This run uses the IHP SG13G2 PDK with a modified .lib file. The gates' delay, capacitance and power values were changed, so the results differ from those of the original IHP SG13G2. The other PDK files (.lef, .gds, wire RC) are unchanged.

<file path="config.mk">
export PLATFORM = ihp-sg13g2
export DESIGN_NAME = pwm_bank
export DESIGN_NICKNAME = d
export VERILOG_FILES = /design/src/rtl/pwm_pkg.sv /design/src/rtl/pwm_channel.sv /design/src/rtl/pwm_bank.sv
export SDC_FILE = /design/constraint.sdc
export NUM_CORES = 1
export LEC_CHECK = 0
export CORE_MARGIN = 20
export CORE_UTILIZATION = 55
export CTS_CLUSTER_SIZE = 8
export DETAILED_ROUTE_END_ITERATION = 8
export DONT_BUFFER_PORTS = 1
export GPL_ROUTABILITY_DRIVEN = 1
export LIB_FILES = /design/modified/sg13g2_stdcell_typ_1p20V_25C.lib
export PLACE_DENSITY = 0.74
export SYNTH_ARGS = -nofsm -noshare
export SYNTH_HDL_FRONTEND = slang
export SYNTH_HIERARCHICAL = 1
export SYNTH_SLANG_ARGS = --single-unit
export TNS_END_PERCENT = 5
</file>
<file path="constraint.sdc">
create_clock -name clk -period 1.49 [get_ports clk]
set_input_delay 0.0745 -clock clk [delete_from_list [all_inputs] [get_ports clk]]
set_output_delay 0.0745 -clock clk [all_outputs]
set_load 0.005 [all_outputs]
</file>
<file path="src/rtl/pwm_pkg.sv">
// ---------------------------------------------------------------------------
// pwm_pkg -- shared mode type, default sizing and duty-bus slice helper. rev 1.0
// ---------------------------------------------------------------------------
`default_nettype none

package pwm_pkg;

  typedef enum logic {
    MODE_EDGE   = 1'b0,
    MODE_CENTER = 1'b1
  } pwm_mode_e;

  localparam int DEF_WIDTH      = 10;
  localparam int DEF_NUM_CH     = 3;
  localparam int DEF_PERIOD_RST = 999;

  // LSB of channel ch inside the packed duty bus.
  function automatic int duty_lsb(input int ch, input int width);
    return ch * width;
  endfunction

endpackage

`default_nettype wire

</file>
<file path="src/rtl/pwm_channel.sv">
// ---------------------------------------------------------------------------
// pwm_channel -- one PWM lane: active duty, comparator, registered output. rev 1.0
// ---------------------------------------------------------------------------
`default_nettype none

module pwm_channel
  import pwm_pkg::*;
#(
  parameter int WIDTH = DEF_WIDTH
) (
  input  logic             clk,
  input  logic             rst_n,
  input  logic             apply_i,
  input  logic [WIDTH-1:0] duty_i,
  input  logic [WIDTH-1:0] count_i,
  output logic             pwm_o
);

  logic [WIDTH-1:0] duty_q, duty_d, duty_eff;
  logic             pwm_q, pwm_d;

  // On an applying boundary the new duty already governs the count-0 compare,
  // so the whole new cycle uses one duty value.
  always_comb begin
    duty_eff = apply_i ? duty_i : duty_q;
    duty_d   = duty_eff;
    pwm_d    = (count_i < duty_eff);
  end

  always_ff @(posedge clk or negedge rst_n) begin
    if (!rst_n) begin
      duty_q <= '0;
      pwm_q  <= 1'b0;
    end else begin
      duty_q <= duty_d;
      pwm_q  <= pwm_d;
    end
  end

  assign pwm_o = pwm_q;

endmodule

`default_nettype wire

</file>
<file path="src/rtl/pwm_bank.sv">
// ---------------------------------------------------------------------------
// pwm_bank -- NUM_CH PWM channels sharing one counter with boundary-shadowed
// period/duty/mode. Center-aligned mode built only with PWM_BANK_CENTER_EN. rev 1.0
// ---------------------------------------------------------------------------
`default_nettype none

module pwm_bank
  import pwm_pkg::*;
#(
  parameter int NUM_CH     = DEF_NUM_CH,
  parameter int WIDTH      = DEF_WIDTH,
  parameter int PERIOD_RST = DEF_PERIOD_RST
) (
  input  logic                    clk,
  input  logic                    rst_n,
  input  logic [WIDTH-1:0]        period,
  input  logic [NUM_CH*WIDTH-1:0] duty,
  input  logic                    load,
  input  logic                    center_mode,
  output logic [NUM_CH-1:0]       pwm_out,
  output logic                    cycle_start,
  output logic                    update_ack
);

  localparam logic [WIDTH-1:0] PERIOD_RST_W = WIDTH'(PERIOD_RST);

  logic [WIDTH-1:0]        count_q, count_d;
  logic [WIDTH-1:0]        act_period_q, act_period_d;
  logic [WIDTH-1:0]        pend_period_q, pend_period_d;
  logic [WIDTH-1:0]        eff_period;
  logic [NUM_CH*WIDTH-1:0] pend_duty_q, pend_duty_d;
  logic                    pend_q, pend_d;
  logic                    boundary, apply;

`ifdef PWM_BANK_CENTER_EN
  pwm_mode_e act_mode_q, act_mode_d;
  pwm_mode_e pend_mode_q, pend_mode_d;
  pwm_mode_e eff_mode;
  logic      dir_up_q, dir_up_d;
`else
  logic      unused_center_mode;
  assign unused_center_mode = center_mode;
`endif

  assign boundary   = (count_q == '0);
  assign apply      = boundary && pend_q;
  assign eff_period = apply ? pend_period_q : act_period_q;

  // A coincident load lands in the shadow after the old shadow has been consumed.
  always_comb begin : shadow
    pend_period_d = pend_period_q;
    pend_duty_d   = pend_duty_q;
    pend_d        = pend_q;
    act_period_d  = eff_period;
    if (apply) begin
      pend_d = 1'b0;
    end
    if (load) begin
      pend_period_d = period;
      pend_duty_d   = duty;
      pend_d        = 1'b1;
    end
  end

`ifdef PWM_BANK_CENTER_EN
  assign eff_mode = apply ? pend_mode_q : act_mode_q;

  always_comb begin : mode_shadow
    act_mode_d  = eff_mode;
    pend_mode_d = pend_mode_q;
    if (load) begin
      pend_mode_d = center_mode ? MODE_CENTER : MODE_EDGE;
    end
  end
`endif

  always_comb begin : counter
    count_d = count_q;
`ifdef PWM_BANK_CENTER_EN
    dir_up_d = dir_up_q;
`endif
    if (boundary) begin
      count_d = (eff_period == '0) ? '0 : WIDTH'(1);
`ifdef PWM_BANK_CENTER_EN
      dir_up_d = 1'b1;
`endif
    end
`ifdef PWM_BANK_CENTER_EN
    else if (eff_mode == MODE_CENTER) begin
      // Turn around at P going up; heading back to 0 from count 1 re-arms up.
      if (dir_up_q && (count_q < eff_period)) begin
        count_d = count_q + WIDTH'(1);
      end else begin
        count_d  = count_q - WIDTH'(1);
        dir_up_d = (count_q == WIDTH'(1));
      end
    end
`endif
    else if (count_q >= eff_period) begin
      count_d = '0;
    end else begin
      count_d = count_q + WIDTH'(1);
    end
  end

  always_ff @(posedge clk or negedge rst_n) begin
    if (!rst_n) begin
      count_q       <= '0;
      act_period_q  <= PERIOD_RST_W;
      pend_period_q <= PERIOD_RST_W;
      pend_duty_q   <= '0;
      pend_q        <= 1'b0;
    end else begin
      count_q       <= count_d;
      act_period_q  <= act_period_d;
      pend_period_q <= pend_period_d;
      pend_duty_q   <= pend_duty_d;
      pend_q        <= pend_d;
    end
  end

`ifdef PWM_BANK_CENTER_EN
  always_ff @(posedge clk or negedge rst_n) begin
    if (!rst_n) begin
      act_mode_q  <= MODE_EDGE;
      pend_mode_q <= MODE_EDGE;
      dir_up_q    <= 1'b1;
    end else begin
      act_mode_q  <= act_mode_d;
      pend_mode_q <= pend_mode_d;
      dir_up_q    <= dir_up_d;
    end
  end
`endif

  for (genvar i = 0; i < NUM_CH; i++) begin : g_ch
    pwm_channel #(
      .WIDTH(WIDTH)
    ) u_ch (
      .clk    (clk),
      .rst_n  (rst_n),
      .apply_i(apply),
      .duty_i (pend_duty_q[duty_lsb(i, WIDTH) +: WIDTH]),
      .count_i(count_q),
      .pwm_o  (pwm_out[i])
    );
  end

  // Gated by rst_n so both strobes read 0 throughout reset.
  assign cycle_start = rst_n & boundary;
  assign update_ack  = rst_n & apply;

endmodule

`default_nettype wire

</file>
<file path="ihp-sg13g2_excerpts/config.mk">
# From ihp-sg13g2/config.mk (excerpt)
# A value set with ?= is a default, which the design's own settings replace.
export DONT_USE_CELLS += \
sg13g2_lgcp_1 \
sg13g2_sighold \
sg13g2_slgcp_1 \
sg13g2_dfrbp_2
export CORE_MARGIN ?= 17.5
export PLACE_DENSITY ?= 0.65
export MIN_ROUTING_LAYER    ?= Metal2
export MAX_ROUTING_LAYER    ?= Metal5
</file>
<file path="ihp-sg13g2_excerpts/tech.lef">
# From ihp-sg13g2/lef/sg13g2_tech.lef (excerpt)
LAYER Metal2
  TYPE ROUTING ;
  DIRECTION VERTICAL ;
  PITCH 0.48 ;
  WIDTH 0.20 ;
END Metal2
LAYER Metal3
  TYPE ROUTING ;
  DIRECTION HORIZONTAL ;
  PITCH 0.42 ;
  WIDTH 0.20 ;
END Metal3
LAYER Metal4
  TYPE ROUTING ;
  DIRECTION VERTICAL ;
  PITCH 0.48 ;
  WIDTH 0.20 ;
END Metal4
LAYER Metal5
  TYPE ROUTING ;
  DIRECTION HORIZONTAL ;
  PITCH 0.42 ;
  WIDTH 0.20 ;
END Metal5
# From ihp-sg13g2/lef/sg13g2_stdcell.lef (excerpt)
SITE CoreSite
  CLASS CORE ;
  SIZE 0.48 BY 3.78 ;
END CoreSite
</file>
<file path="ihp-sg13g2_excerpts/setRC.tcl">
# From ihp-sg13g2/setRC.tcl (excerpt)
# Resistance in kohm and capacitance in pF, per um of wire. Final timing uses extracted values instead.
set_layer_rc -layer Metal2 -resistance 2.53519E-03 -capacitance 1.69121E-04
set_layer_rc -layer Metal3 -resistance 1.54329E-03 -capacitance 1.82832E-04
set_layer_rc -layer Metal4 -resistance 6.31424E-04 -capacitance 1.66454E-04
set_layer_rc -layer Metal5 -resistance 6.84051E-04 -capacitance 8.57431E-05
set_wire_rc -signal -resistance 2.07259E-03 -capacitance 1.73072E-04
set_wire_rc -clock -resistance 2.48603E-03 -capacitance 1.44812E-04
</file>
<file path="ihp-sg13g2_excerpts/modified/cells.lib">
/* Modified .lib (not the original IHP SG13G2 values) */
/* An excerpt, not the whole library; the values are the modified ones that the flow read. Cells:
   for some kinds of gate, the type with the most instances after synthesis. It also covers part of
   the worst setup path after layout. Some of that path's arcs have their delay table, with only the
   index points near the path's slews and loads. Where several tables fit an arc's edges, the
   slowest sets its delay; tables that set no delay on this path are left out. Further tables are
   examples, with their first few index points only. Other cells, attributes and tables are omitted.
   */
/* /design/modified/sg13g2_stdcell_typ_1p20V_25C.lib (modified) */
library (sg13g2_stdcell_typ_1p20V_25C) {
  delay_model : table_lookup;
  capacitive_load_unit (1,pf);
  leakage_power_unit : "1pW";
  time_unit : "1ns";
  voltage_unit : "1V";
  input_threshold_pct_fall : 50;
  input_threshold_pct_rise : 50;
  nom_voltage : 1.2;
  output_threshold_pct_fall : 50;
  output_threshold_pct_rise : 50;
  slew_lower_threshold_pct_fall : 20;
  slew_lower_threshold_pct_rise : 20;
  slew_upper_threshold_pct_fall : 80;
  slew_upper_threshold_pct_rise : 80;
  power_lut_template (POWER_7x7ds1) {
    variable_1 : input_transition_time;
    variable_2 : total_output_net_capacitance;
  }
  lu_table_template (TIMING_DELAY_7x7ds1) {
    variable_1 : input_net_transition;
    variable_2 : total_output_net_capacitance;
  }
  power_lut_template (passive_POWER_7x1ds1) {
    variable_1 : input_transition_time;
  }
  cell (sg13g2_a21oi_1) {
    area : 9.072;
    cell_leakage_power : 139.662;
    pin (Y) {
      direction : "output";
      function : "!((A1*A2)+B1)";
      max_capacitance : 0.3;
    }
    pin (A1) {
      direction : "input";
      capacitance : 0.0022303;
      rise_capacitance : 0.00220958;
      fall_capacitance : 0.00225102;
    }
    pin (A2) {
      direction : "input";
      capacitance : 0.00225662;
      rise_capacitance : 0.00229091;
      fall_capacitance : 0.00222234;
    }
    pin (B1) {
      direction : "input";
      capacitance : 0.00212993;
      rise_capacitance : 0.00218211;
      fall_capacitance : 0.00207776;
    }
  }
  cell (sg13g2_a21oi_2) {
    area : 14.5152;
    pin (Y) {
      direction : "output";
      function : "!((A1*A2)+B1)";
      max_capacitance : 0.6;
      timing () {
        related_pin : "A2";
        timing_sense : negative_unate;
        timing_type : combinational;
        cell_fall (TIMING_DELAY_7x7ds1) {
          index_1 ("0.0186, 0.0966");
          index_2 ("0.001, 0.0468");
          values ( \
            "0.0382816, 0.129649", \
            "0.0645785, 0.164793" \
          );
        }
      }
    }
    pin (A1) {
      direction : "input";
      capacitance : 0.00430165;
      rise_capacitance : 0.004261;
      fall_capacitance : 0.00434229;
    }
    pin (A2) {
      direction : "input";
      capacitance : 0.00449941;
      rise_capacitance : 0.00456681;
      fall_capacitance : 0.00443201;
    }
    pin (B1) {
      direction : "input";
      capacitance : 0.00417368;
      rise_capacitance : 0.00427842;
      fall_capacitance : 0.00406893;
    }
  }
  cell (sg13g2_and2_1) {
    area : 9.072;
    cell_leakage_power : 217.424;
    pin (X) {
      direction : "output";
      function : "(A*B)";
      max_capacitance : 0.3;
    }
    pin (A) {
      direction : "input";
      capacitance : 0.00231373;
      rise_capacitance : 0.00231538;
      fall_capacitance : 0.00231207;
    }
    pin (B) {
      direction : "input";
      capacitance : 0.00230787;
      rise_capacitance : 0.00235644;
      fall_capacitance : 0.00225929;
    }
  }
  cell (sg13g2_and4_1) {
    area : 14.5152;
    pin (X) {
      direction : "output";
      function : "(A*B*C*D)";
      max_capacitance : 0.3;
      timing () {
        related_pin : "C";
        timing_sense : positive_unate;
        timing_type : combinational;
        cell_rise (TIMING_DELAY_7x7ds1) {
          index_1 ("0.0966, 0.174, 0.3294");
          index_2 ("0.0234, 0.039");
          values ( \
            "0.136119, 0.16111", \
            "0.148617, 0.173676", \
            "0.169038, 0.194291" \
          );
        }
      }
    }
    pin (A) {
      direction : "input";
      capacitance : 0.00215649;
      rise_capacitance : 0.00214432;
      fall_capacitance : 0.00216866;
    }
    pin (B) {
      direction : "input";
      capacitance : 0.00227117;
      rise_capacitance : 0.00230254;
      fall_capacitance : 0.00223979;
    }
    pin (C) {
      direction : "input";
      capacitance : 0.00226698;
      rise_capacitance : 0.00230682;
      fall_capacitance : 0.00222714;
    }
    pin (D) {
      direction : "input";
      capacitance : 0.00227423;
      rise_capacitance : 0.00232266;
      fall_capacitance : 0.00222579;
    }
  }
  cell (sg13g2_buf_1) {
    area : 7.2576;
    cell_leakage_power : 131.277;
    pin (X) {
      direction : "output";
      function : "A";
      max_capacitance : 0.3;
      timing () {
        related_pin : "A";
        timing_sense : positive_unate;
        timing_type : combinational;
        cell_rise (TIMING_DELAY_7x7ds1) {
          index_1 ("0.0186, 0.0966");
          index_2 ("0.0234, 0.039, 0.0648");
          values ( \
            "0.0634233, 0.0873901, 0.12695", \
            "0.0820754, 0.106081, 0.14558" \
          );
        }
      }
    }
    pin (A) {
      direction : "input";
      capacitance : 0.00190125;
      rise_capacitance : 0.00192589;
      fall_capacitance : 0.0018766;
    }
  }
  cell (sg13g2_dfrbpq_1) {
    area : 48.9888;
    cell_leakage_power : 735.143;
    pin (Q) {
      direction : "output";
      function : "IQ";
      max_capacitance : 0.3;
      timing () {
        related_pin : "CLK";
        timing_sense : non_unate;
        timing_type : rising_edge;
        cell_fall (TIMING_DELAY_7x7ds1) {
          index_1 ("0.0186, 0.0966, 0.174");
          index_2 ("0.001, 0.0234");
          values ( \
            "0.145028, 0.196571", \
            "0.18038, 0.232042", \
            "0.204146, 0.255781" \
          );
        }
      }
    }
    pin (CLK) {
      direction : "input";
      capacitance : 0.00243732;
      rise_capacitance : 0.00261303;
      fall_capacitance : 0.00223232;
      internal_power () {
        rise_power (passive_POWER_7x1ds1) {
          index_1 ("0.0186, 0.0966");
          values ( \
            "0.01889, 0.0182295" \
          );
        }
      }
    }
    pin (D) {
      direction : "input";
      capacitance : 0.00124927;
      rise_capacitance : 0.00124039;
      fall_capacitance : 0.00125815;
    }
    pin (RESET_B) {
      direction : "input";
      capacitance : 0.00447626;
      rise_capacitance : 0.004485;
      fall_capacitance : 0.00446897;
    }
    ff (IQ,IQN) {
      clear : "RESET_B'";
      clocked_on : "CLK";
      next_state : "D";
    }
  }
  cell (sg13g2_inv_1) {
    area : 5.4432;
    cell_leakage_power : 118.446;
    pin (Y) {
      direction : "output";
      function : "!(A)";
      max_capacitance : 0.3;
      timing () {
        related_pin : "A";
        timing_sense : negative_unate;
        timing_type : combinational;
        cell_rise (TIMING_DELAY_7x7ds1) {
          index_1 ("0.0186, 0.0966, 0.174");
          index_2 ("0.001, 0.0234, 0.039");
          values ( \
            "0.0162461, 0.0670686, 0.101228", \
            "0.0314684, 0.100629, 0.13615", \
            "0.0390728, 0.127214, 0.166877" \
          );
        }
      }
      internal_power () {
        related_pin : "A";
        rise_power (POWER_7x7ds1) {
          index_1 ("0.0186, 0.0966, 0.174");
          index_2 ("0.001, 0.0234");
          values ( \
            "0.00227756, 0.0029288", \
            "0.00227688, 0.00256628", \
            "0.0025521, 0.00248272" \
          );
        }
      }
    }
    pin (A) {
      direction : "input";
      capacitance : 0.0026954;
      rise_capacitance : 0.00274405;
      fall_capacitance : 0.00264677;
    }
  }
  cell (sg13g2_mux2_1) {
    area : 18.144;
    cell_leakage_power : 280.826;
    pin (X) {
      direction : "output";
      function : "(!S*A0)+(S*A1)";
      max_capacitance : 0.3;
      internal_power () {
        related_pin : "S";
        rise_power (POWER_7x7ds1) {
          index_1 ("0.0186, 0.0966");
          index_2 ("0.001, 0.0234");
          values ( \
            "0.0139782, 0.0145643", \
            "0.0138376, 0.014394" \
          );
        }
      }
    }
    pin (A0) {
      direction : "input";
      capacitance : 0.00205761;
      rise_capacitance : 0.00208903;
      fall_capacitance : 0.00202618;
    }
    pin (A1) {
      direction : "input";
      capacitance : 0.00213461;
      rise_capacitance : 0.00216591;
      fall_capacitance : 0.00210332;
    }
    pin (S) {
      direction : "input";
      capacitance : 0.00373723;
      rise_capacitance : 0.00377148;
      fall_capacitance : 0.00370298;
    }
  }
  cell (sg13g2_mux2_2) {
    area : 19.9584;
    pin (X) {
      direction : "output";
      function : "(!S*A0)+(S*A1)";
      max_capacitance : 0.6;
      timing () {
        related_pin : "S";
        timing_sense : negative_unate;
        timing_type : combinational;
        when : "(A0 * !A1)";
        cell_fall (TIMING_DELAY_7x7ds1) {
          index_1 ("0.0186, 0.0966, 0.174");
          index_2 ("0.001, 0.0468, 0.078");
          values ( \
            "0.100775, 0.150289, 0.174252", \
            "0.12179, 0.171463, 0.195302", \
            "0.135213, 0.184764, 0.208708" \
          );
        }
      }
    }
    pin (A0) {
      direction : "input";
      capacitance : 0.00205134;
      rise_capacitance : 0.00208055;
      fall_capacitance : 0.00202212;
    }
    pin (A1) {
      direction : "input";
      capacitance : 0.0021277;
      rise_capacitance : 0.00215701;
      fall_capacitance : 0.00209839;
    }
    pin (S) {
      direction : "input";
      capacitance : 0.00373121;
      rise_capacitance : 0.00376556;
      fall_capacitance : 0.00369686;
    }
  }
  cell (sg13g2_nand2_1) {
    area : 7.2576;
    cell_leakage_power : 95.0574;
    pin (Y) {
      direction : "output";
      function : "!(A*B)";
      max_capacitance : 0.3;
    }
    pin (A) {
      direction : "input";
      capacitance : 0.00196243;
      rise_capacitance : 0.0019908;
      fall_capacitance : 0.00193407;
    }
    pin (B) {
      direction : "input";
      capacitance : 0.00202512;
      rise_capacitance : 0.0021053;
      fall_capacitance : 0.00194494;
    }
  }
  cell (sg13g2_nand3_1) {
    area : 9.072;
    pin (Y) {
      direction : "output";
      function : "!(A*B*C)";
      max_capacitance : 0.3;
      timing () {
        related_pin : "C";
        timing_sense : negative_unate;
        timing_type : combinational;
        cell_fall (TIMING_DELAY_7x7ds1) {
          index_1 ("0.0186, 0.0966");
          index_2 ("0.001, 0.0234, 0.039");
          values ( \
            "0.0422918, 0.14246, 0.211228", \
            "0.0613407, 0.165585, 0.234721" \
          );
        }
      }
    }
    pin (A) {
      direction : "input";
      capacitance : 0.00195824;
      rise_capacitance : 0.0019827;
      fall_capacitance : 0.00193378;
    }
    pin (B) {
      direction : "input";
      capacitance : 0.00204645;
      rise_capacitance : 0.00211814;
      fall_capacitance : 0.00197477;
    }
    pin (C) {
      direction : "input";
      capacitance : 0.00202584;
      rise_capacitance : 0.00210817;
      fall_capacitance : 0.0019435;
    }
  }
  cell (sg13g2_nor2_1) {
    area : 7.2576;
    cell_leakage_power : 142.628;
    pin (Y) {
      direction : "output";
      function : "!(A+B)";
      max_capacitance : 0.3;
    }
    pin (A) {
      direction : "input";
      capacitance : 0.00237173;
      rise_capacitance : 0.0023495;
      fall_capacitance : 0.00239396;
    }
    pin (B) {
      direction : "input";
      capacitance : 0.00227687;
      rise_capacitance : 0.00233436;
      fall_capacitance : 0.00221937;
    }
  }
  cell (sg13g2_nor4_2) {
    area : 21.7728;
    pin (Y) {
      direction : "output";
      function : "!(A+B+C+D)";
      max_capacitance : 0.6;
      timing () {
        related_pin : "B";
        timing_sense : negative_unate;
        timing_type : combinational;
        cell_rise (TIMING_DELAY_7x7ds1) {
          index_1 ("0.0186, 0.0966, 0.174");
          index_2 ("0.001, 0.0468");
          values ( \
            "0.0798015, 0.285907", \
            "0.098829, 0.305931", \
            "0.111213, 0.321856" \
          );
        }
      }
    }
    pin (A) {
      direction : "input";
      capacitance : 0.00449193;
      rise_capacitance : 0.00444003;
      fall_capacitance : 0.00454381;
    }
    pin (B) {
      direction : "input";
      capacitance : 0.00445938;
      rise_capacitance : 0.00444585;
      fall_capacitance : 0.00447291;
    }
    pin (C) {
      direction : "input";
      capacitance : 0.00442421;
      rise_capacitance : 0.00444612;
      fall_capacitance : 0.0044023;
    }
    pin (D) {
      direction : "input";
      capacitance : 0.0043165;
      rise_capacitance : 0.00446057;
      fall_capacitance : 0.00417242;
    }
  }
  cell (sg13g2_o21ai_1) {
    area : 9.072;
    cell_leakage_power : 144.37;
    pin (Y) {
      direction : "output";
      function : "!((A1+A2)*B1)";
      max_capacitance : 0.3;
      timing () {
        related_pin : "A1";
        timing_sense : negative_unate;
        timing_type : combinational;
        cell_rise (TIMING_DELAY_7x7ds1) {
          index_1 ("0.0186, 0.0966");
          index_2 ("0.001, 0.0234, 0.039");
          values ( \
            "0.0447838, 0.14983, 0.221759", \
            "0.0638834, 0.171541, 0.24366" \
          );
        }
      }
    }
    pin (A1) {
      direction : "input";
      capacitance : 0.00232637;
      rise_capacitance : 0.00239028;
      fall_capacitance : 0.00226245;
    }
    pin (A2) {
      direction : "input";
      capacitance : 0.00230501;
      rise_capacitance : 0.002434;
      fall_capacitance : 0.00217603;
    }
    pin (B1) {
      direction : "input";
      capacitance : 0.00221464;
      rise_capacitance : 0.00227674;
      fall_capacitance : 0.00215255;
    }
  }
  cell (sg13g2_or4_1) {
    area : 14.5152;
    cell_leakage_power : 191.128;
    pin (X) {
      direction : "output";
      function : "(A+B+C+D)";
      max_capacitance : 0.3;
      timing () {
        related_pin : "A";
        timing_sense : positive_unate;
        timing_type : combinational;
        cell_rise (TIMING_DELAY_7x7ds1) {
          index_1 ("0.0186, 0.0966, 0.174");
          index_2 ("0.001, 0.0234, 0.039");
          values ( \
            "0.0655235, 0.133075, 0.175935", \
            "0.107311, 0.174714, 0.217588", \
            "0.136187, 0.204788, 0.247506" \
          );
        }
      }
    }
    pin (A) {
      direction : "input";
      capacitance : 0.00188913;
      rise_capacitance : 0.00189874;
      fall_capacitance : 0.00187952;
    }
    pin (B) {
      direction : "input";
      capacitance : 0.00182292;
      rise_capacitance : 0.00184854;
      fall_capacitance : 0.0017973;
    }
    pin (C) {
      direction : "input";
      capacitance : 0.001799;
      rise_capacitance : 0.00183622;
      fall_capacitance : 0.0017618;
    }
    pin (D) {
      direction : "input";
      capacitance : 0.00173907;
      rise_capacitance : 0.0018152;
      fall_capacitance : 0.00166295;
    }
  }
  cell (sg13g2_xnor2_1) {
    area : 14.5152;
    cell_leakage_power : 338.895;
    pin (Y) {
      direction : "output";
      function : "!(A^B)";
      max_capacitance : 0.3;
      timing () {
        related_pin : "B";
        timing_sense : non_unate;
        timing_type : combinational;
        cell_rise (TIMING_DELAY_7x7ds1) {
          index_1 ("0.0186, 0.0966");
          index_2 ("0.001, 0.0234");
          values ( \
            "0.028284, 0.108126", \
            "0.0452635, 0.129734" \
          );
        }
      }
    }
    pin (A) {
      direction : "input";
      capacitance : 0.00528448;
      rise_capacitance : 0.00531568;
      fall_capacitance : 0.00525328;
    }
    pin (B) {
      direction : "input";
      capacitance : 0.00478301;
      rise_capacitance : 0.00480303;
      fall_capacitance : 0.00476299;
    }
  }
}
</file>
(results with the modified .lib)
# ---- Yosys cells after proc, flatten, opt, wreduce, memory -nomap -nowiden
# Cells that the tools add are included.
dict set report word_totals {
  register_bits 94
  output_inout_bits 5
}
dict set report classes {
  n_addsub 1
  n_lt_le_gt_ge 4
  muxes 9
  n_bitwise 2
  reduce_logical 4
}
# cell n
set ops {}
lappend ops {{two-way mux 10 bit} 6}
lappend ops {{less-than comparator 10 bit} 3}
lappend ops {{zero test 10 bit} 2}
lappend ops {{adder 10 x 1 -> 10 bit, second input constant} 1}
lappend ops {{greater-or-equal comparator 10 bit} 1}
lappend ops {{two-way mux 1 bit} 3}
lappend ops {{AND 1 bit} 2}
lappend ops {{nonzero test 2 bit} 1}
lappend ops {{logical AND 1 bit} 1}

# ---- Logic depth before layout (Yosys ltp)
dict set report logic_depth {
  ltp_word 6
  ltp_mapped 10
}

# ---- By module
# Netlist, hierarchy kept.
# module n_inst cells_each area_per_inst_um2
set by_module_without_submodules {}
lappend by_module_without_submodules {pwm_bank 1 218 4862.5}
lappend by_module_without_submodules {pwm_channel 3 58 1092.2}

# ---- Worst setup path before layout
# No wires, ideal clock.
dict set report synth_path {
  kind {reg2reg}
  startpoint {reg count_q[8]}
  endpoint {reg count_q[0]}
  setup_ns 0.111
  t_arrival_ns 1.158
  t_required_ns 1.379
  path_slack_ns 0.221
  path_stages_with_launch 10
  period_less_slack_ns 1.269
  path_cell_list {dfrbpq_1 > nor4_2 > and4_1 > buf_1 > mux2_1 > or4_1 > a221oi_1 > o21ai_1 > buf_4 > nor2b_2}
}
dict set report synth_via {
  elab_chain_len 6
  elab_cells_between_ends 8
  cone_classes {1 x order compare; 4 x mux; 3 x reduce/logical}
}
# item line
set synth_rtl {}
lappend synth_rtl {{start: declaration} pwm_bank.sv:27} ;# logic [WIDTH-1:0] count_q, count_d;
lappend synth_rtl {{start signal: assignment} pwm_bank.sv:114} ;# count_q <= count_d;
lappend synth_rtl {{zero test 10 bit (*)} pwm_bank.sv:45} ;# assign boundary = (count_q == '0);
lappend synth_rtl {{logical AND 1 bit (*)} pwm_bank.sv:46} ;# assign apply = boundary && pend_q;
lappend synth_rtl {{via apply} pwm_bank.sv:33} ;# logic boundary, apply;
lappend synth_rtl {{two-way mux 10 bit (*)} pwm_bank.sv:47} ;# assign eff_period = apply ? pend_period_q : act_period_q;
lappend synth_rtl {{greater-or-equal comparator 10 bit or zero test 10 bit (tied branches)} {pwm_bank.sv:99, pwm_bank.sv:83}}
lappend synth_rtl {{two-way mux 10 bit or two-way mux 1 bit (tied branches)} {pwm_bank.sv:99, pwm_bank.sv:83}}
lappend synth_rtl {{two-way mux 10 bit (*)} pwm_bank.sv:82} ;# if (boundary) begin
lappend synth_rtl {{via count_d[0]} pwm_bank.sv:27}
# The timed path passes the listed nets; every way through them passes the cells marked *.
# A chain may end at the register's enable or synchronous reset.

# ---- Worst setup path in the final report
dict set report layout_path {
  startpoint {reg count_q[8]}
  endpoint {reg g_ch[0].u_ch.pwm_q}
}
dict set report layout_via {
  elab_chain_len 4
}
# item line
set layout_rtl {}
lappend layout_rtl {{zero test 10 bit} pwm_bank.sv:45}
lappend layout_rtl {{logical AND 1 bit} pwm_bank.sv:46}
lappend layout_rtl {{two-way mux 10 bit} pwm_channel.sv:25} ;# duty_eff = apply_i ? duty_i : duty_q;
lappend layout_rtl {{via g_ch[0].u_ch.duty_d[9]} pwm_channel.sv:19} ;# logic [WIDTH-1:0] duty_q, duty_d, duty_eff;
lappend layout_rtl {{less-than comparator 10 bit} pwm_channel.sv:27} ;# pwm_d = (count_i < duty_eff);
lappend layout_rtl {{via g_ch[0].u_ch.pwm_d} pwm_channel.sv:20} ;# logic pwm_q, pwm_d;
lappend layout_rtl {{end signal: assignment} pwm_channel.sv:36} ;# pwm_q <= pwm_d;
lappend layout_rtl {{end: declaration} pwm_channel.sv:20}
# The timed path passes the listed nets, and every way through them passes these cells.

# ---- The excerpt's cells in the synthesized netlist
# cell n total_area_um2
set synth_cell_usage {}
lappend synth_cell_usage {dfrbpq_1 94 4604.9}
lappend synth_cell_usage {mux2_1 41 743.9}
lappend synth_cell_usage {inv_1 40 217.7}
lappend synth_cell_usage {mux2_2 32 638.7}
lappend synth_cell_usage {o21ai_1 23 208.7}
lappend synth_cell_usage {nor2_1 23 166.9}
lappend synth_cell_usage {a21oi_1 20 181.4}
lappend synth_cell_usage {nand2_1 17 123.4}
lappend synth_cell_usage {nand3_1 14 127.0}
lappend synth_cell_usage {and2_1 12 108.9}
lappend synth_cell_usage {xnor2_1 11 159.7}
lappend synth_cell_usage {buf_1 7 50.8}
lappend synth_cell_usage {a21oi_2 3 43.5}
lappend synth_cell_usage {nor4_2 2 43.5}
lappend synth_cell_usage {and4_1 1 14.5}
lappend synth_cell_usage {or4_1 1 14.5}
lappend synth_cell_usage {{other types (13)} 51 691.0}
lappend synth_cell_usage {{all cells} 392 8139.1}

# ---- Cell delays on the worst setup path of the routed design
# With extracted wires. A load is pins plus wire; the timer also models wire resistance, so a delay can differ from the table's value at that load.
dict set report layout_path_start {
  kind {reg2reg}
  launch_clock_arrival_ns 0.1657
}
# cell arc edges wire_delay_in_ns input_slew_ns fanout output_load_pF cell_delay_ns out_arrival_ns
set layout_arcs {}
lappend layout_arcs {dfrbpq_1 {CLK to Q} {rise to fall} 0.0000 0.0159 6 0.0232 0.1946 0.3604}
lappend layout_arcs {nor4_2 {B to Y} {fall to rise} 0.0001 0.0727 3 0.0123 0.1441 0.5046}
lappend layout_arcs {and4_1 {C to X} {rise to rise} 0.0002 0.1201 6 0.0288 0.1483 0.6531}
lappend layout_arcs {buf_1 {A to X} {rise to rise} 0.0000 0.0737 6 0.0391 0.1003 0.7534}
lappend layout_arcs {buf_1 {A to X} {rise to rise} 0.0004 0.0904 7 0.0301 0.0907 0.8445}
lappend layout_arcs {buf_1 {A to X} {rise to rise} 0.0003 0.0707 8 0.0344 0.0924 0.9372}
lappend layout_arcs {mux2_2 {S to X} {rise to fall} 0.0006 0.0802 4 0.0173 0.1349 1.0727}
lappend layout_arcs {xnor2_1 {B to Y} {fall to rise} 0.0003 0.0355 1 0.0028 0.0386 1.1116}
lappend layout_arcs {nand3_1 {C to Y} {rise to fall} 0.0000 0.0344 2 0.0096 0.0851 1.1967}
lappend layout_arcs {nor3_2 {A to Y} {fall to rise} 0.0000 0.0749 1 0.0071 0.0865 1.2833}
lappend layout_arcs {a21oi_2 {A2 to Y} {rise to fall} 0.0001 0.0617 1 0.0026 0.0561 1.3394}
dict set report layout_capture {
  t_arrival_ns 1.3394
  t_required_ns 1.5424
  path_slack_ns 0.2030
}

(results with the modified .lib)
==> results.sh <==
export IMPL_cts_setup_buffers=0
export IMPL_drc=0
export IMPL_drive_above_1_share_pct=12.7
export IMPL_ant_nets=0
export IMPL_setup_violations=0
export IMPL_vias=2953
export IMPL_synth_flop_cell="dfrbpq_1"
export IMPL_setup_tns_ns=0
export IMPL_hold_viol_final=9
export IMPL_end_kind="flop"
export IMPL_path_clk_slew_ns=0.02
export IMPL_die_area_um2=26100
export IMPL_crit_type="reg2reg"
export IMPL_critPathLaunchType="flop"
export IMPL_routed_wl_um=12500
export IMPL_power_mw=10.9
export IMPL_syn2layout_area_growth_pct=12.8
export IMPL_diodes=0
export IMPL_cts_buffer_depth=2
export IMPL_ctsHoldBuffers=31
export IMPL_status="finished, violations left"
export IMPL_h_tree_depth=4
export IMPL_io_pins=49
export IMPL_worst_pin_slew_ns=0.200
export IMPL_nWellTaps=0
export IMPL_num_fill_cells=637
export IMPL_die_x_um=162
export IMPL_grt_usage_pct=6.58
export IMPL_synth_seq_cells=94
export IMPL_layout_common_cells="dfrbpq_1 (94), inv_1 (42), mux2_1 (41), dlygate4sd3_1 (41), mux2_2 (32)"
export IMPL_ir_drop_mv=13.6
export IMPL_hold_path_cell_count=1
export IMPL_first_iter_violations=140
export IMPL_path_buf_inv=3
export IMPL_cts_root_buf="buf_4"
export IMPL_fin_nets=509
export IMPL_port_buffers=0
export IMPL_path_common_cell="buf_1"
export IMPL_grt_pass1_wl_um=19300
export IMPL_max_stage_delay_ns=0.19
export IMPL_grt_pass1_vias=3004
export IMPL_layout_commonest_cell="dfrbpq_1"
export IMPL_cp_max_fo=8
export IMPL_arrival_ns=1.34
export IMPL_dr_pass1_iters=4
export IMPL_synth_fp_nets=436
export IMPL_cts_buffers=17
export IMPL_cts_tree="done"
export IMPL_post_cts_resized=0
export IMPL_crit_required_ns=1.54
export IMPL_p_leak_nw=628
export IMPL_overflow=0
export IMPL_period_share_pct=86.4
export IMPL_ff2ff_path_depth=10
export IMPL_avgViaCountPerCell=6.35
export IMPL_synth_warnings=6
export IMPL_slew_headroom_pct=92.0
export IMPL_gp_congestion=0.490
export IMPL_antenna_found_initial=0
export IMPL_rows=31
export IMPL_netlist_area_um2=8140
export IMPL_worst_path_dominant_cell_family="simple AND/OR/NAND/NOR gates"
export IMPL_setup_ws_ns=0.203
export IMPL_dp_hpwl_um=8450
export IMPL_clock_sinks=94
export IMPL_hold_ws_ns=-0.00893
export IMPL_worst_path_max_delay_cell="dfrbpq_1"
export IMPL_period_minus_slack_ns=1.29
export IMPL_dp_cells=405
export IMPL_slew_viol_final=0
export IMPL_avgSynthCellArea_um2=20.8
export IMPL_syn_inst=392
export IMPL_fmax_ghz=0.777
export IMPL_rsz0062_at_grt="false"
export IMPL_fin_worst_skew_ns=0.00641
export IMPL_power_density_nw_per_um2=1180
export IMPL_clkLatencyLatePin_ns=0.17
export IMPL_die_y_um=162
export IMPL_min_path_type="in2reg"
export IMPL_cp_cell_sequence="nor4_2, and4_1, buf_1, buf_1, buf_1, mux2_2, xnor2_1, nand3_1, nor3_2, a21oi_2"
export IMPL_drv_fanout=1
export IMPL_failed_checks="hold timing, fanout limit"
export IMPL_routedWlPerCell_um=26.8
export IMPL_path_depth=10
export IMPL_start_util_pct=57.2
export IMPL_synth_seq_area_share_pct=56.6
export IMPL_grt_max_degree=96
export IMPL_place_ws_ns=0.204
export IMPL_synthDistinctLibCells=29
export IMPL_coreArea_um2=14200
export IMPL_final_instance_count_excl_fill=465
export IMPL_cap_viol_max_count=0
state kept, by name (all words and copies together), names as in the netlist:
| signal | flops |
|---|---|
| act_period_q | 10 |
| pend_q | 1 |
| pend_period_q | 10 |
| count_q | 10 |
| pend_duty_q | 30 |
| g_ch.u_ch/pwm_o | 3 |
| g_ch.u_ch/duty_q | 30 |
layer usage:
metal / global-route usage [%] / wire, um / vias up
Metal1: - / - / 1570
Metal2: 16.3 / 6570 / 1337
Metal3: 10.5 / 5720 / 46
Metal4: 0.157 / 189 / 0
Metal5: 0 / 0 / -
synth_stat cells, types with 7 or more instances:
library cell | number | area share [%]
dfrbpq_1 | 94 | 57
nand2_1 | 17 | 1.5
nor2_1 | 23 | 2.1
and2_1 | 12 | 1.3
nand3_1 | 14 | 1.6
a21oi_1 | 20 | 2.2
o21ai_1 | 23 | 2.6
mux2_2 | 32 | 7.8
inv_1 | 40 | 2.7
xnor2_1 | 11 | 2.0
mux2_1 | 41 | 9.1
a22oi_1 | 8 | 1.1
buf_1 | 7 | 0.62
worst reg2reg max path: stages (launching register included):
cell	delay, ns
dfrbpq_1	0.19
nor4_2	0.14
and4_1	0.15
buf_1	0.10
buf_1	0.09
buf_1	0.09
mux2_2	0.14
xnor2_1	0.04
nand3_1	0.09
nor3_2	0.09
a21oi_2	0.06
kinds of logic (layout without fill, tap and decap cells):
family	Yosys count	after routing	share of synthesized area, %
muxes	73	73	17.0
DFF	94	94	56.6
AOI/OAI and AO/OA	62	62	7.73
and+or+nand+nor	96	96	10.7
xor gates and xnor gates	15	15	2.68
buffers and inverters	52	125	5.33
layout make-up:
| class | count | area (um^2) | area share [%] |
|---|---|---|---|
| sequential | 94 | 4600 | 50.2 |
| clock inverter | 2 | 10.9 | 0.119 |
| inverter | 40 | 218 | 2.37 |
| timing repair buffer | 66 | 851 | 9.27 |
| multi-input combinational | 246 | 3100 | 33.8 |
| clock buffer | 17 | 392 | 4.27 |
where the power goes:
group / total (mW) / internal [mW] / switching (mW)
logic: 1.81 / 1.17 / 0.639
clock network: 1.59 / 1.05 / 0.545
registers: 7.45 / 7.31 / 0.146
final timing paths:
| check | startpoint | end | slack (ns) |
|---|---|---|---|
| min in group asynchronous | rst_n | pend_period_q[7] | 0.01 |
| setup / recovery | count_q[8] | g_ch[0].u_ch/pwm_o | 0.20 |
| hold / removal | load | pend_period_q[7] | -0.009 |
| max in group asynchronous | rst_n | pend_duty_q[0] | 1.42 |
| hold reg to reg | pend_period_q[4] | pend_period_q[4] | 0.25 |
| setup reg to reg | count_q[8] | g_ch[0].u_ch/pwm_o | 0.20 |
per-stage QoR:
step	cell area, um^2	util, %
CTS	9010	63.3
finish	9180	64.5
floorplan	8140	-
detailed placement	8100	57.0
global route	9180	64.5
global placement	8100	57.0
(Power assumes the default switching activity.)
